===== config.mk =====
export PLATFORM = asap7
export DESIGN_NAME = jk_bank_controller_flat
export DESIGN_NICKNAME = d
export VERILOG_FILES = /design/src/rtl/jk_bank_controller_pkg.sv /design/src/rtl/jk_bank_controller_if.sv /design/src/rtl/jk_bank_controller_jk_cell.sv /design/src/rtl/jk_bank_controller.sv /design/src/flat_wrapper.sv
export SDC_FILE = /design/constraint.sdc
export NUM_CORES = 1
export LEC_CHECK = 0
export BUFFER_PORTS_ARGS = -buffer_cell BUFx2_ASAP7_75t_R
export CAP_MARGIN = 40
export CORE_MARGIN = 1.2
export CORE_UTILIZATION = 54
export CORNER = BC
export DETAILED_ROUTE_END_ITERATION = 7
export GPL_TIMING_DRIVEN = 0
export PLACE_DENSITY = 0.78
export SLEW_MARGIN = 20
export SYNTH_ARGS = -nofsm -noshare
export SYNTH_HDL_FRONTEND = slang
export SYNTH_SLANG_ARGS = --single-unit

===== constraint.sdc =====
# times in ps, capacitances in fF
create_clock -name Clk -period 250 [get_ports Clk]
set_input_delay 50 -clock Clk [delete_from_list [all_inputs] [get_ports Clk]]
set_output_delay 50 -clock Clk [all_outputs]
set_load 5 [all_outputs]

===== src/rtl/jk_bank_controller_pkg.sv =====
`default_nettype none
// ---------------------------------------------------------------------------
// jk_bank_controller_pkg : opcodes and FSM state encoding for the JK bank
// Revision: 1.0
// ---------------------------------------------------------------------------
package jk_bank_controller_pkg;

   localparam logic [2:0] OP_NOP      = 3'd0;
   localparam logic [2:0] OP_CLEAR    = 3'd1;
   localparam logic [2:0] OP_SET      = 3'd2;
   localparam logic [2:0] OP_TOGGLE   = 3'd3;
   localparam logic [2:0] OP_LOAD     = 3'd4;
   localparam logic [2:0] OP_COUNT_UP = 3'd5;
   localparam logic [2:0] OP_COUNT_DN = 3'd6;
   localparam logic [2:0] OP_RSVD     = 3'd7;

   typedef enum logic [1:0] {
      ST_IDLE  = 2'd0,
      ST_APPLY = 2'd1,
      ST_COUNT = 2'd2,
      ST_DONE  = 2'd3
   } state_t;

endpackage
`default_nettype wire


===== src/rtl/jk_bank_controller_if.sv =====
`default_nettype none
// ---------------------------------------------------------------------------
// jk_bank_controller_if : command handshake and bank observation signals
// Revision: 1.0
// ---------------------------------------------------------------------------
interface jk_bank_controller_if #(
   parameter int WIDTH = 4,
   parameter int CNT_W = 8
);
   logic             Cmd_valid;
   logic             Cmd_ready;
   logic [2:0]       Cmd_op;
   logic [WIDTH-1:0] Cmd_data;
   logic [CNT_W-1:0] Cmd_len;
   logic [WIDTH-1:0] Q;
   logic [WIDTH-1:0] J_bus;
   logic [WIDTH-1:0] K_bus;
   logic             Busy;
   logic             Done;

   modport master (
      output Cmd_valid, Cmd_op, Cmd_data, Cmd_len,
      input  Cmd_ready, Q, J_bus, K_bus, Busy, Done
   );

   modport slave (
      input  Cmd_valid, Cmd_op, Cmd_data, Cmd_len,
      output Cmd_ready, Q, J_bus, K_bus, Busy, Done
   );
endinterface
`default_nettype wire


===== src/rtl/jk_bank_controller_jk_cell.sv =====
`default_nettype none
// ---------------------------------------------------------------------------
// jk_cell : single JK flip-flop, synchronous active-low reset
// Revision: 1.0
// ---------------------------------------------------------------------------
module jk_cell (
   input  wire logic Clk,
   input  wire logic Reset,
   input  wire logic J,
   input  wire logic K,
   output logic      Q,
   output logic      Q_bar
);

   always_ff @(posedge Clk) begin
      if (!Reset) begin
         Q <= 1'b0;
      end else begin
         case ({J, K})
            2'b01:   Q <= 1'b0;
            2'b10:   Q <= 1'b1;
            2'b11:   Q <= ~Q;
            default: Q <= Q;
         endcase
      end
   end

   assign Q_bar = ~Q;

endmodule
`default_nettype wire


===== src/rtl/jk_bank_controller.sv =====
`default_nettype none
// ---------------------------------------------------------------------------
// jk_bank_controller : command sequencer driving the J/K inputs of a JK bank
// Revision: 1.0
// ---------------------------------------------------------------------------
module jk_bank_controller
   import jk_bank_controller_pkg::*;
#(
   parameter int WIDTH = 4,
   parameter int CNT_W = 8
) (
   input  wire logic      Clk,
   input  wire logic      Reset,
   jk_bank_controller_if.slave bus
);

   state_t           r_state;
   logic [2:0]       r_op;
   logic [WIDTH-1:0] r_data;
   logic [CNT_W-1:0] r_cnt;
   logic             r_done;

   logic [WIDTH-1:0] w_q;
   logic [WIDTH-1:0] w_q_bar;
   logic [WIDTH-1:0] w_t_up;
   logic [WIDTH-1:0] w_t_dn;
   logic [WIDTH-1:0] w_j;
   logic [WIDTH-1:0] w_k;

   // Bit i toggles when every lower bit is 1 (up) or every lower bit is 0 (down)
   for (genvar i = 0; i < WIDTH; i++) begin : g_tog
      if (i == 0) begin : g_lsb
         assign w_t_up[i] = 1'b1;
         assign w_t_dn[i] = 1'b1;
      end else begin : g_upper
         assign w_t_up[i] = &w_q[i-1:0];
         assign w_t_dn[i] = &w_q_bar[i-1:0];
      end
   end

   for (genvar i = 0; i < WIDTH; i++) begin : g_cell
      jk_cell u_cell (
         .Clk   (Clk),
         .Reset (Reset),
         .J     (w_j[i]),
         .K     (w_k[i]),
         .Q     (w_q[i]),
         .Q_bar (w_q_bar[i])
      );
   end

   always_comb begin
      w_j = '0;
      w_k = '0;
      case (r_state)
         ST_APPLY: begin
            case (r_op)
               OP_CLEAR:  w_k = r_data;
               OP_SET:    w_j = r_data;
               OP_TOGGLE: begin
                  w_j = r_data;
                  w_k = r_data;
               end
               OP_LOAD: begin
                  w_j = r_data;
                  w_k = ~r_data;
               end
               default: ;
            endcase
         end
         ST_COUNT: begin
            w_j = (r_op == OP_COUNT_DN) ? w_t_dn : w_t_up;
            w_k = (r_op == OP_COUNT_DN) ? w_t_dn : w_t_up;
         end
         default: ;
      endcase
   end

   always_ff @(posedge Clk) begin
      if (!Reset) begin
         r_state <= ST_IDLE;
         r_op    <= OP_NOP;
         r_data  <= '0;
         r_cnt   <= '0;
         r_done  <= 1'b0;
      end else begin
         r_done <= 1'b0;
         case (r_state)
            ST_IDLE: begin
               if (bus.Cmd_valid) begin
                  r_op   <= bus.Cmd_op;
                  r_data <= bus.Cmd_data;
                  r_cnt  <= bus.Cmd_len;
                  case (bus.Cmd_op)
                     OP_CLEAR, OP_SET, OP_TOGGLE, OP_LOAD: r_state <= ST_APPLY;
                     OP_COUNT_UP, OP_COUNT_DN: begin
                        if (bus.Cmd_len != '0) begin
                           r_state <= ST_COUNT;
                        end else begin
                           r_state <= ST_DONE;
                           r_done  <= 1'b1;
                        end
                     end
                     OP_NOP, OP_RSVD: begin
                        r_state <= ST_DONE;
                        r_done  <= 1'b1;
                     end
                     default: r_state <= ST_IDLE;
                  endcase
               end
            end
            ST_APPLY: begin
               r_state <= ST_DONE;
               r_done  <= 1'b1;
            end
            ST_COUNT: begin
               r_cnt <= r_cnt - CNT_W'(1);
               if (r_cnt == CNT_W'(1)) begin
                  r_state <= ST_DONE;
                  r_done  <= 1'b1;
               end
            end
            ST_DONE:  r_state <= ST_IDLE;
            default:  r_state <= ST_IDLE;
         endcase
      end
   end

   assign bus.Cmd_ready = (r_state == ST_IDLE);
   assign bus.Busy      = (r_state != ST_IDLE);
   assign bus.Done      = r_done;
   assign bus.Q         = w_q;
   assign bus.J_bus     = w_j;
   assign bus.K_bus     = w_k;

endmodule
`default_nettype wire

===== src/flat_wrapper.sv =====
// flat-port wrapper written by rule: the top's interface ports become plain ports
module jk_bank_controller_flat import jk_bank_controller_pkg::*;
#(
   parameter int WIDTH = 4,
   parameter int CNT_W = 8
)
  (Clk, Reset, bus_Cmd_valid, bus_Cmd_op, bus_Cmd_data, bus_Cmd_len, bus_Cmd_ready, bus_Q, bus_J_bus, bus_K_bus, bus_Busy, bus_Done);
  jk_bank_controller_if #(.WIDTH(WIDTH), .CNT_W(CNT_W)) bus_i ();
  input  wire logic Clk;
  input  wire logic Reset;
  input wire logic [$bits(bus_i.Cmd_valid)-1:0] bus_Cmd_valid;
  input wire logic [$bits(bus_i.Cmd_op)-1:0] bus_Cmd_op;
  input wire logic [$bits(bus_i.Cmd_data)-1:0] bus_Cmd_data;
  input wire logic [$bits(bus_i.Cmd_len)-1:0] bus_Cmd_len;
  output wire logic [$bits(bus_i.Cmd_ready)-1:0] bus_Cmd_ready;
  output wire logic [$bits(bus_i.Q)-1:0] bus_Q;
  output wire logic [$bits(bus_i.J_bus)-1:0] bus_J_bus;
  output wire logic [$bits(bus_i.K_bus)-1:0] bus_K_bus;
  output wire logic [$bits(bus_i.Busy)-1:0] bus_Busy;
  output wire logic [$bits(bus_i.Done)-1:0] bus_Done;
  assign bus_i.Cmd_valid = bus_Cmd_valid;
  assign bus_i.Cmd_op = bus_Cmd_op;
  assign bus_i.Cmd_data = bus_Cmd_data;
  assign bus_i.Cmd_len = bus_Cmd_len;
  assign bus_Cmd_ready = bus_i.Cmd_ready;
  assign bus_Q = bus_i.Q;
  assign bus_J_bus = bus_i.J_bus;
  assign bus_K_bus = bus_i.K_bus;
  assign bus_Busy = bus_i.Busy;
  assign bus_Done = bus_i.Done;
  jk_bank_controller #(.WIDTH(WIDTH), .CNT_W(CNT_W)) u_core (.Clk(Clk), .Reset(Reset), .bus(bus_i));
endmodule

# --- Word level (Yosys, flattened, before mapping) ---
# Index checks and enable logic that the tools add are counted.
op_classes:
  reduce_logical: 21
  muxes: 21
  bitwise_logic: 5
  add_sub_neg: 1
  n_eq_ne: 30
ops:
  columns: ["op", "count"]
  rows:
  - ["case mux 4 bit (2 select lines)", 3]
  - ["== test 2 bit, second input constant", 10]
  - ["== test 3 bit, second input constant", 6]
  - ["case mux 8 bit (2 select lines)", 1]
  - ["case mux 1 bit (3 select lines)", 5]
  - ["== test 3 x 2 -> 1 bit, second input constant", 4]
  - ["nonzero test 3 bit", 4]
  - ["== test 2 x 1 -> 1 bit, second input constant", 5]
  - ["AND reduction 2 bit", 5]
  - ["== test 8 x 1 -> 1 bit, second input constant", 1]
  - ["two-way mux 4 bit", 2]
  - ["two-way mux 8 bit", 1]
  - ["case mux 2 bit (4 select lines)", 1]
  - ["nonzero test 8 bit", 1]
  - ["subtractor 8 x 1 -> 8 bit, second input constant", 1]
  - ["== test 3 x 1 -> 1 bit, second input constant", 2]
  - ["case mux 2 bit (3 select lines)", 1]
  - ["AND reduction 3 bit", 2]
  - ["OR reduction 2 bit", 3]
  - ["two-way mux 1 bit", 4]
  - ["two-way mux 2 bit", 2]
  - ["NOT 1 bit", 4]
  - ["NOT 4 bit", 1]
  - ["nonzero test 2 bit", 2]
  - ["other kinds (7)", 7]
totals:
  ff_bits: 22
  input_bits: 18

# --- Logic depth before layout (Yosys ltp) ---
# Gate-level depths: netlist (run 1).
depth:
  depth_word: 6
  mapped_depth: 7
  depth_no_buf: 5

# --- Hierarchy ---
# Synthesis (run 1) repeated with hierarchy kept, for this count alone.
hier_totals:
  cells_unflattened: 183
  hier_area_um2: 21.403
by_module_without_submodules:
  columns: ["mod", "cells_per_inst", "area_per_inst_um2", "seq_area_each_um2", "n_inst"]
  rows:
  - ["jk_bank_controller", 163, 18.954, 5.249, 1]
  - ["jk_cell", 5, 0.612, 0.292, 4]

# --- Least setup slack after synthesis (run 1) ---
# OpenSTA, ideal clock, no wires.
synth_path:
  kind: "register to output"
  start: "register u_core.r_op[0]"
  end: "output port bus_J_bus[1]"
  t_arrival_ps: 163.7
  setup_slack_ps: 36.3
  path_stages_with_launch: 7
  required_ps: 200.0
  cell_sequence: "DFFHQNx1 -> INVx4 -> OR3x1 -> XNOR2x1 -> AO32x1 -> BUFx6f -> BUFx2"
synth_via:
  elab_chain_cells: 4
  elab_cells_between_ends: 8
synth_lines:
  columns: ["element", "line_no", "text"]
  rows:
  - ["start: declaration", "jk_bank_controller.sv:18", "logic [2:0] r_op;"]
  - ["start signal: assignment", "jk_bank_controller.sv:91", "r_op <= bus.Cmd_op;"]
  - ["== test 3 x 2 -> 1 bit / == test 3 bit (equally long branches)", "jk_bank_controller.sv:57", "case (r_op)"]
  - ["OR reduction 3 bit (no line)", null, null]
  - ["two-way mux 4 bit", "jk_bank_controller.sv:57", null]
  - ["case mux 4 bit (2 select lines) *", "jk_bank_controller.sv:55", "case (r_state)"]
  - ["end: declaration", "flat_wrapper.sv:17", "output wire logic [$bits(bus_i.J_bus)-1:0] bus_J_bus;"]
# Every way passes the cells marked *; elsewhere a longest branch is shown, timed or not.

# --- Final worst setup path (run 1) ---
layout_path:
  start: "register u_core.r_op[0]"
  end: "output port bus_J_bus[0]"
layout_via:
  elab_chain_cells: 4
  elab_cells_between_ends: 6
layout_lines:
  columns: ["element", "line_no"]
  rows:
  - ["== test 3 x 2 -> 1 bit / == test 3 bit (equally long branches)", "jk_bank_controller.sv:57"]
  - ["OR reduction 3 bit (no line) *", null]
  - ["two-way mux 4 bit *", "jk_bank_controller.sv:57"]
  - ["case mux 4 bit (2 select lines) *", "jk_bank_controller.sv:55"]
# Marks and branches as above.

==> flow_summary.json, run 1 <==
{
  "final_net_count": 251,
  "drive_above_1_share_pct": 51.7,
  "fin_setup_tns_ps": 0,
  "wl_m2_um": 195,
  "routedWlPerCell_um": 1.80,
  "max_freq_mhz": 4110,
  "syn_nets": 213,
  "initial_utilization_pct": 56.7,
  "ys_seq_area_share_pct": 28.6,
  "final_area_sq_um": 27.4,
  "dr_wl_m4_um": 47,
  "finalClockSkew_ps": 4.59,
  "cp.required_ps": 200,
  "drcViolationCount": 0,
  "cts_hold_buf": 0,
  "ir_worst_vdd_mv": 5.57,
  "gp_congestion": 0.489,
  "row_count": 23,
  "synth_top_cell_by_area": "DFFHQNx1",
  "diodes": 0,
  "synth_seq_cells": 22,
  "sequentialPowerShare_pct": 37.6,
  "maxSlewHeadroom_pct": 85.2,
  "wl_um": 501,
  "dr.first_iter.drc_count": 35,
  "yosysUniqueCellTypes": 36,
  "synth_top_area_share_pct": 28.6,
  "path_depth": 6,
  "grt_max_degree": 13,
  "synthTopCellsByCount": "27 x INVx1, 22 x DFFHQNx1, 16 x AO21x1, 16 x BUFx2, 16 x OA21x2",
  "critical-path-top-delay-family": "flip-flops",
  "rr_worst_depth": 5,
  "worst_pin_slew_ps": 47.3,
  "grt_use_total_pct": 8.11,
  "crit_path_end_kind": "output pin",
  "clockPowerShare_pct": 14.5,
  "cts.htree.levels": 1,
  "path_clk_slew_ps": 32,
  "synth_area_sq_um": 22.4,
  "clock_path_buffers": 2,
  "syn_to_final_growth_pct": 22.1,
  "grt_pass1_wl_um": 827,
  "hold_depth": 2,
  "p_per_area_nw_per_um2": 18000,
  "clkSinkCount": 22,
  "maxSlewViolCount": 0,
  "cts_buffers": 3,
  "yosys_warnings": 1,
  "vias": 1900,
  "dr_wl_m3_um": 236,
  "startpoint_type": "flip-flop",
  "clkLatencyLatePin_ps": 38,
  "p_switching_mw": 0.185,
  "async_flop_share_pct": 0,
  "period_share_pct": 97.2,
  "cts_tree": "built",
  "design.portCount": 33,
  "clock-root-buffer": "BUFx2",
  "coreArea_sq_um": 39.6,
  "firstDrtPassIters": 3,
  "utilization_pct": 69.2,
  "overflow": 0,
  "period_needed_ps": 243,
  "final_cells": 278,
  "port_buffers": 32,
  "syn_area_per_cell_sq_um": 0.115,
  "critPathArrivalTime_ps": 193,
  "finalSetupViolations": 0,
  "cpPeakStageDelay_ps": 52,
  "ant_nets": 0,
  "synth_cells": 195,
  "hpwl_um": 370,
  "synth_area_leaders": "DFFHQNx1 29%, OA211x2 7.8%, OA21x2 7.3%",
  "grt_setup_unrepaired": "false",
  "status": "complete, no violations",
  "critPathMaxFanout": 4,
  "ys.flop_type": "DFFHQNx1",
  "p_int_mw": 0.308,
  "drv_cap": 0,
  "slowest_stage": "DFFHQNx2",
  "cp.buffers_inverters": 3,
  "worstSetupPathType": "reg2out",
  "cpMostUsedCell": "BUFx6f",
  "dp.cells": 273,
  "fp.dieW_um": 8.84,
  "synth.most_common_cell": "INVx1",
  "dieArea_sq_um": 78.2,
  "die_h_um": 8.84,
  "hold_viol_final": 0,
  "first_global_vias": 1857,
  "pwr-share-comb_pct": 47.8,
  "cp_cell_sequence": "BUFx6f > AND3x1 > OA21x2 > BUFx3 > AO21x1 > BUFx6f",
  "p_sw_share_pct": 37.6,
  "hold_path.class": "in2reg",
  "totalPowerFinal_mw": 0.494,
  "via_per_inst": 6.83,
  "dpl-instance-area_sq_um": 26.1,
  "p_leak_nw": 18.5
}
-- flip-flops by register name, indices dropped and copies added (netlist names) --
register                flops
u_core.r_op                 3
u_core.bus.Done             1
u_core.r_data               4
u_core.r_cnt                8
u_core.g_cell.u_cell.Q      4
u_core.r_state              2
-- metal layers --
| metal | GRT usage, % | share of wire, % | vias to the layer above |
|---|---|---|---|
| M1 | - | - | 744 |
| M2 | 18.1 | 39 | 1021 |
| M3 | 15.9 | 47 | 114 |
| M4 | 2.59 | 9.4 | 21 |
| M5 | 2.81 | 4.4 | 0 |
| M6 | 0 | 0 | 0 |
| M7 | 0 | 0 | - |
-- what timing repair did --
item / CTS / global route
resized for setup: 27 / 6
hold endpoints to repair: 0 / 0
endpoints found under the setup margin: 7 / 7
cloned: 0 / 0
setup buffers: 9 / 1
pin swaps: 6 / 7
-- power groups by stage --
stage	Clock [mW]	Combinational (mW)	Sequential (mW)
after floorplan	0	0.181	0.188
after global placement	0	0.213	0.190
after detailed placement	0	0.216	0.191
after CTS	0.0709	0.236	0.185
after global routing	0.0747	0.246	0.187
final	0.0717	0.236	0.186
-- final cells by class --
type / count / area, sq um
multi-input combinational: 122 / 12.9
inverter: 31 / 1.52
buffer: 11 / 0.933
fill: 220 / 12.2
tap: 46 / 1.34
timing repair buffer: 42 / 3.85
sequential: 22 / 6.47
clock buffer: 4 / 0.335
-- worst register-to-register path: stages (launching register included) --
cell      delay [ps]
DFFHQNx1          57
AND3x1            24
AND5x1            38
AO32x1            23
OA21x2            17
OA21x2            15
-- path summary, 6_finish.rpt --
kind / startpoint / endpoint / slack, ps
hold reg to reg: u_core.r_cnt[7]$_SDFFE_PN0P_ / u_core.r_cnt[7]$_SDFFE_PN0P_ / 56
setup / recovery: u_core.r_op[0]$_SDFFE_PN0P_ / bus_J_bus[0] / 7
setup reg to reg: u_core.r_cnt[2]$_SDFFE_PN0P_ / u_core.r_cnt[6]$_SDFFE_PN0P_ / 71
hold / removal: bus_Cmd_data[0] / u_core.r_data[0]$_SDFFE_PN0P_ / 31
-- per-stage QoR --
stage | setup slack [ps] | hold WS, ps
CTS | 0.0948 | 31.4
global route | 0.586 | 29.9
floorplan | 36.3 | 52.3
finish | 6.94 | 31.2
detailed placement | 16.0 | 54.4
global placement | 16.2 | 53.7
-- logic make-up (layout without fill, tap and decap cells) --
kind of cell / Yosys count / in the layout / synth area share, %
xor+xnor: 3 / 3 / 2.21
flops: 22 / 22 / 28.6
buf+inv: 51 / 88 / 14.0
simple gates: 54 / 54 / 23.0
compound gates: 65 / 65 / 32.2
-- layout by cell type, fill, tap and decap left out, types with 3 or more instances in the layout --
cell type / instances
NOR2x1: 8
OR4x1: 3
DFFHQNx1: 18
NAND2x1: 7
BUFx3: 10
AND3x1: 9
AO21x1: 16
AO22x1: 5
BUFx2: 35
AND5x1: 3
BUFx6f: 10
AND4x2: 3
DFFHQNx2: 4
OA21x2: 16
OR3x1: 5
OA211x2: 15
AND2x2: 10
AO32x1: 4
INVx1: 26
No activity file was read; power rests on OpenSTA's default activity.
==> run 2: changes to the inputs <==
- CORE_ASPECT_RATIO: not set -> 0.8
- PLACE_DENSITY: 0.78 -> 0.79
==> flow_summary.json, run 2 (synthesized netlist as in run 1, its figures left out) <==
{
  "status": "complete, no violations",
  "crit_path_end_kind": "output pin",
  "hold_path.class": "in2reg",
  "dpl-instance-area_sq_um": 25.9,
  "initial_utilization_pct": 58.3,
  "grt_setup_unrepaired": "false",
  "largest_reg_flops": 8,
  "wl_um": 506,
  "maxSlewHeadroom_pct": 85.5,
  "clock-root-buffer": "BUFx2",
  "grt_pass1_wl_um": 807,
  "cts_hold_buf": 0,
  "coreArea_sq_um": 38.5,
  "grt_use_total_pct": 7.96,
  "reg_top3": "u_core.r_cnt (8), u_core.g_cell.u_cell.Q (4), u_core.r_data (4)",
  "max_freq_mhz": 4060,
  "hpwl_um": 372,
  "gp_congestion": 0.532,
  "fill_cells": 209,
  "hold_viol_final": 0,
  "final_area_sq_um": 27.8,
  "clkSinkCount": 22,
  "worstSetupPathType": "reg2out",
  "setup_ws_ps": 3.49,
  "row_count": 20,
  "startpoint_type": "flip-flop",
  "hold_slack_ps": 30.9,
  "dr.first_iter.drc_count": 35,
  "vias": 1945,
  "fp.dieW_um": 9.60,
  "path_clk_slew_ps": 29,
  "overflow": 0,
  "place_ws_ps": 14.6,
  "drive_above_1_share_pct": 53.4,
  "cts_buffers": 3,
  "maxSlewViolCount": 0,
  "syn_to_final_growth_pct": 24.1,
  "p_per_area_nw_per_um2": 17900,
  "first_global_vias": 1829,
  "ir_worst_vdd_mv": 4.14,
  "dieArea_sq_um": 78.4,
  "grt_max_degree": 13,
  "drcViolationCount": 0,
  "ant_nets": 0,
  "cts_tree": "built",
  "period_needed_ps": 247,
  "drv_cap": 0,
  "clock_path_buffers": 2,
  "routedWlPerCell_um": 1.82,
  "final_net_count": 257,
  "via_per_inst": 7.00,
  "worst_pin_slew_ps": 46.5,
  "clkLatencyLatePin_ps": 36,
  "critPathMaxFanout": 4,
  "finalClockSkew_ps": 2.75,
  "cts.htree.levels": 1,
  "p_leak_nw": 19.3,
  "layout_commonest_cell": "BUFx2",
  "critPathArrivalTime_ps": 197,
  "largest-register": "u_core.r_cnt",
  "cp.required_ps": 200,
  "final_cell_mix": "35 x BUFx2, 26 x INVx1, 18 x DFFHQNx1, 16 x AO21x1, 16 x OA21x2",
  "finalSetupViolations": 0,
  "diodes": 0,
  "firstDrtPassIters": 4,
  "period_share_pct": 98.6,
  "port_buffers": 32,
  "design.portCount": 33,
  "die_h_um": 8.16
}
run 2: layer usage:
metal  routed length [um]  up-vias  global-route usage [%]
M1                      -      756                       -
M2                    185     1022                    18.3
M3                    230      140                    15.1
M4                     65       27                    3.08
M5                     23        0                    2.38
M6                      0        0                       0
M7                      0        -                       0
run 2: where the power goes:
part / internal, mW / switching, mW / total [mW]
Combinational: 0.123 / 0.120 / 0.244
Clock: 0.0260 / 0.0428 / 0.0688
Sequential: 0.165 / 0.0207 / 0.186
Total: 0.314 / 0.184 / 0.498
run 2: final timing paths:
kind                                      from  cells after the start  slack, ps                       endpoint
hold reg to reg   u_core.r_cnt[6]$_SDFFE_PN0P_                      2         56   u_core.r_cnt[6]$_SDFFE_PN0P_
setup / recovery   u_core.r_op[0]$_SDFFE_PN0P_                      6          3                   bus_J_bus[3]
hold / removal                 bus_Cmd_data[3]                      2         31  u_core.r_data[3]$_SDFFE_PN0P_
setup reg to reg  u_core.r_cnt[2]$_SDFFE_PN0P_                      5         72   u_core.r_cnt[6]$_SDFFE_PN0P_
run 2: final cells by class:
cell class / count / area [sq um] / area share [%]
buffer: 11 / 0.933 / 3.35
clock buffer: 4 / 0.335 / 1.21
inverter: 31 / 1.49 / 5.35
multi-input combinational: 122 / 13.0 / 46.7
sequential: 22 / 6.47 / 23.3
tap: 40 / 1.17 / 4.19
timing repair buffer: 48 / 4.43 / 15.9
run 2: timing repair:
action                     CTS  global route
pin swaps                    4             5
setup endpoints to repair    7             6
setup buffers               15             1
gates resized for setup     26             6
run 2: critical path, stage by stage (launching register included):
cell,delay [ps]
DFFHQNx2,53
BUFx6f,18
AND3x4,19
OA21x2,19
BUFx3,14
AO21x1,18
BUFx6f,16
run 2: metrics by stage:
stage	util (%)	TNS (ps)	power, mW	std cells
detailed placement	67.3	0	0.407	267
floorplan	-	0	0.369	195
CTS	72.6	-0.602	0.495	282
global placement	67.3	0	0.404	267
global route	72.3	0	0.513	278
finish	72.3	0	0.498	278
==> run 3: changes to the inputs <==
- RECOVER_POWER: not set -> 100
- clock period: 250 -> 290 ps (I/O delays scaled with it)
==> flow_summary.json, run 3 (synthesized netlist as in run 1, its figures left out) <==
{
  "clkSinkCount": 22,
  "clock_path_buffers": 2,
  "largest-register": "u_core.r_cnt",
  "rr_endpoint": "u_core.r_data[1]$_SDFFE_PN0P_",
  "ir_worst_vdd_mv": 3.37,
  "port_buffers": 32,
  "cts_buffers": 3,
  "final_net_count": 251,
  "initial_utilization_pct": 58.3,
  "dr_wl_m4_um": 56,
  "critPathArrivalTime_ps": 222,
  "sequentialPowerShare_pct": 39.6,
  "wl_um": 477,
  "cp.required_ps": 232,
  "p_leak_nw": 16.7,
  "p_int_mw": 0.252,
  "period_needed_ps": 280,
  "crit_path_end_kind": "output pin",
  "vias": 1860,
  "pwr-share-comb_pct": 45.7,
  "p_sw_share_pct": 37.6,
  "layout_commonest_cell": "BUFx2",
  "worst_pin_slew_ps": 54.6,
  "min_from": "bus_Cmd_data[3]",
  "maxSlewViolCount": 0,
  "gp_congestion": 0.532,
  "hold_depth": 2,
  "finalClockSkew_ps": 2.81,
  "final_cell_mix": "53 x BUFx2, 28 x INVx1, 21 x DFFHQNx1, 16 x AO21x1, 16 x OA21x2",
  "clkLatencyLatePin_ps": 36,
  "slowest_stage": "DFFHQNx1",
  "row_count": 20,
  "wl_m2_um": 181,
  "cp.buffers_inverters": 4,
  "dieArea_sq_um": 78.4,
  "maxSlewHeadroom_pct": 82.9,
  "path_depth": 7,
  "critical-path-top-delay-family": "buffers and inverters",
  "max_freq_mhz": 3580,
  "status": "complete, no violations",
  "diodes": 0,
  "first_global_vias": 1781,
  "cts.htree.levels": 1,
  "critPathMaxFanout": 10,
  "grt_pass1_wl_um": 771,
  "dr_wl_m3_um": 212,
  "finalSetupViolations": 0,
  "totalPowerFinal_mw": 0.404,
  "timing.rr.start": "u_core.r_state[0]$_SDFFE_PN0P_",
  "hold_path.class": "in2reg",
  "cp_cell_sequence": "BUFx2 > AND2x2 > OA21x2 > AO32x1 > BUFx6f > BUFx2 > BUFx2",
  "dr.first_iter.drc_count": 22,
  "clock-root-buffer": "BUFx2",
  "hold_viol_final": 0,
  "coreArea_sq_um": 38.5,
  "drv_cap": 0,
  "reg_top3": "u_core.r_cnt (8), u_core.g_cell.u_cell.Q (4), u_core.r_data (4)",
  "firstDrtPassIters": 3,
  "design.portCount": 33,
  "grt_max_degree": 13,
  "drive_above_1_share_pct": 48.7,
  "startpoint_type": "flip-flop",
  "worstSetupPathType": "reg2out",
  "via_per_inst": 6.84,
  "p_switching_mw": 0.152,
  "top_layer_used": "M5",
  "ant_nets": 0,
  "worstHoldEndpoint": "u_core.r_data[3]$_SDFFE_PN0P_",
  "clockPowerShare_pct": 14.7,
  "overflow": 0,
  "die_h_um": 8.16,
  "cpMostUsedCell": "BUFx2",
  "grt_setup_unrepaired": "false",
  "path_clk_slew_ps": 29,
  "fin_setup_tns_ps": 0,
  "reg2reg_slack_ps": 99,
  "cpPeakStageDelay_ps": 38,
  "drcViolationCount": 0,
  "grt_use_total_pct": 7.55,
  "largest_reg_flops": 8,
  "period_share_pct": 96.4,
  "routedWlPerCell_um": 1.75,
  "hpwl_um": 372,
  "fp.dieW_um": 9.60,
  "cts_tree": "built",
  "rr_worst_depth": 5,
  "syn_to_final_growth_pct": 16.6,
  "p_per_area_nw_per_um2": 15500
}
-- run 3: cell count changes in the layout (fill, tap and decap cells not counted), sizes merged --
cell and change:
BUF -6
-- run 3: worst max-delay path by stage --
stage                                   startpoint           end
floorplan              u_core.r_op[0]$_SDFFE_PN0P_  bus_J_bus[1]
global placement       u_core.r_op[0]$_SDFFE_PN0P_  bus_J_bus[1]
detailed placement     u_core.r_op[0]$_SDFFE_PN0P_  bus_J_bus[1]
CTS                    u_core.r_op[0]$_SDFFE_PN0P_  bus_J_bus[1]
global route           u_core.r_op[0]$_SDFFE_PN0P_  bus_J_bus[1]
finish              u_core.r_state[1]$_SDFFE_PN0P_  bus_J_bus[1]
-- run 3: power by group through the flow --
stage	registers, mW	logic [mW]	clock network (mW)
3_3_place_gp	0.164	0.184	0
4_1_cts	0.160	0.187	0.0593
5_1_grt	0.161	0.193	0.0622
2_1_floorplan	0.162	0.156	0
3_5_place_dp	0.164	0.186	0
6_report	0.160	0.185	0.0595
-- run 3: worst register-to-register path: cells and delay by family, from the launching register on --
kind,cells,stage delay (ps)
buffers and inverters,2,55
AOI/OAI and AO/OA,1,28
DFF,1,41
and+or+nand+nor,2,59
-- run 3: cell type report --
type / instances / area, sq um
Clock buffer: 4 / 0.335
Fill cell: 227 / 12.3
Sequential cell: 22 / 6.43
Multi-Input combinational cell: 122 / 12.7
Inverter: 31 / 1.44
Buffer: 20 / 1.60
Tap cell: 40 / 1.17
Timing Repair Buffer: 33 / 2.42
-- run 3: through the flow --
| step | hold slack (ps) | util [%] | setup slack (ps) | cells | cell area, sq um |
|---|---|---|---|---|---|
| after floorplan | 52.3 | - | 68.3 | 195 | 22.4 |
| after global placement | 53.5 | 67.3 | 48.2 | 267 | 25.9 |
| after detailed placement | 54.0 | 67.3 | 46.6 | 267 | 25.9 |
| after CTS | 39.2 | 68.2 | 2.88 | 271 | 26.3 |
| after global routing | 37.8 | 67.9 | 4.24 | 272 | 26.1 |
| final | 38.7 | 67.9 | 10.4 | 272 | 26.1 |
-- run 3: routing by layer --
metal | vias to the layer above | track usage [%]
M2 | 961 | 17.7
M1 | 745 | -
M7 | - | 0
M6 | 0 | 0
M4 | 29 | 2.82
M5 | 0 | 2.44
M3 | 125 | 14.0
-- run 3: what timing repair did --
item,CTS,global route
endpoints found under the setup margin,0,1
gates resized for setup,0,1
setup buffers,0,1
hold buffers,0,0
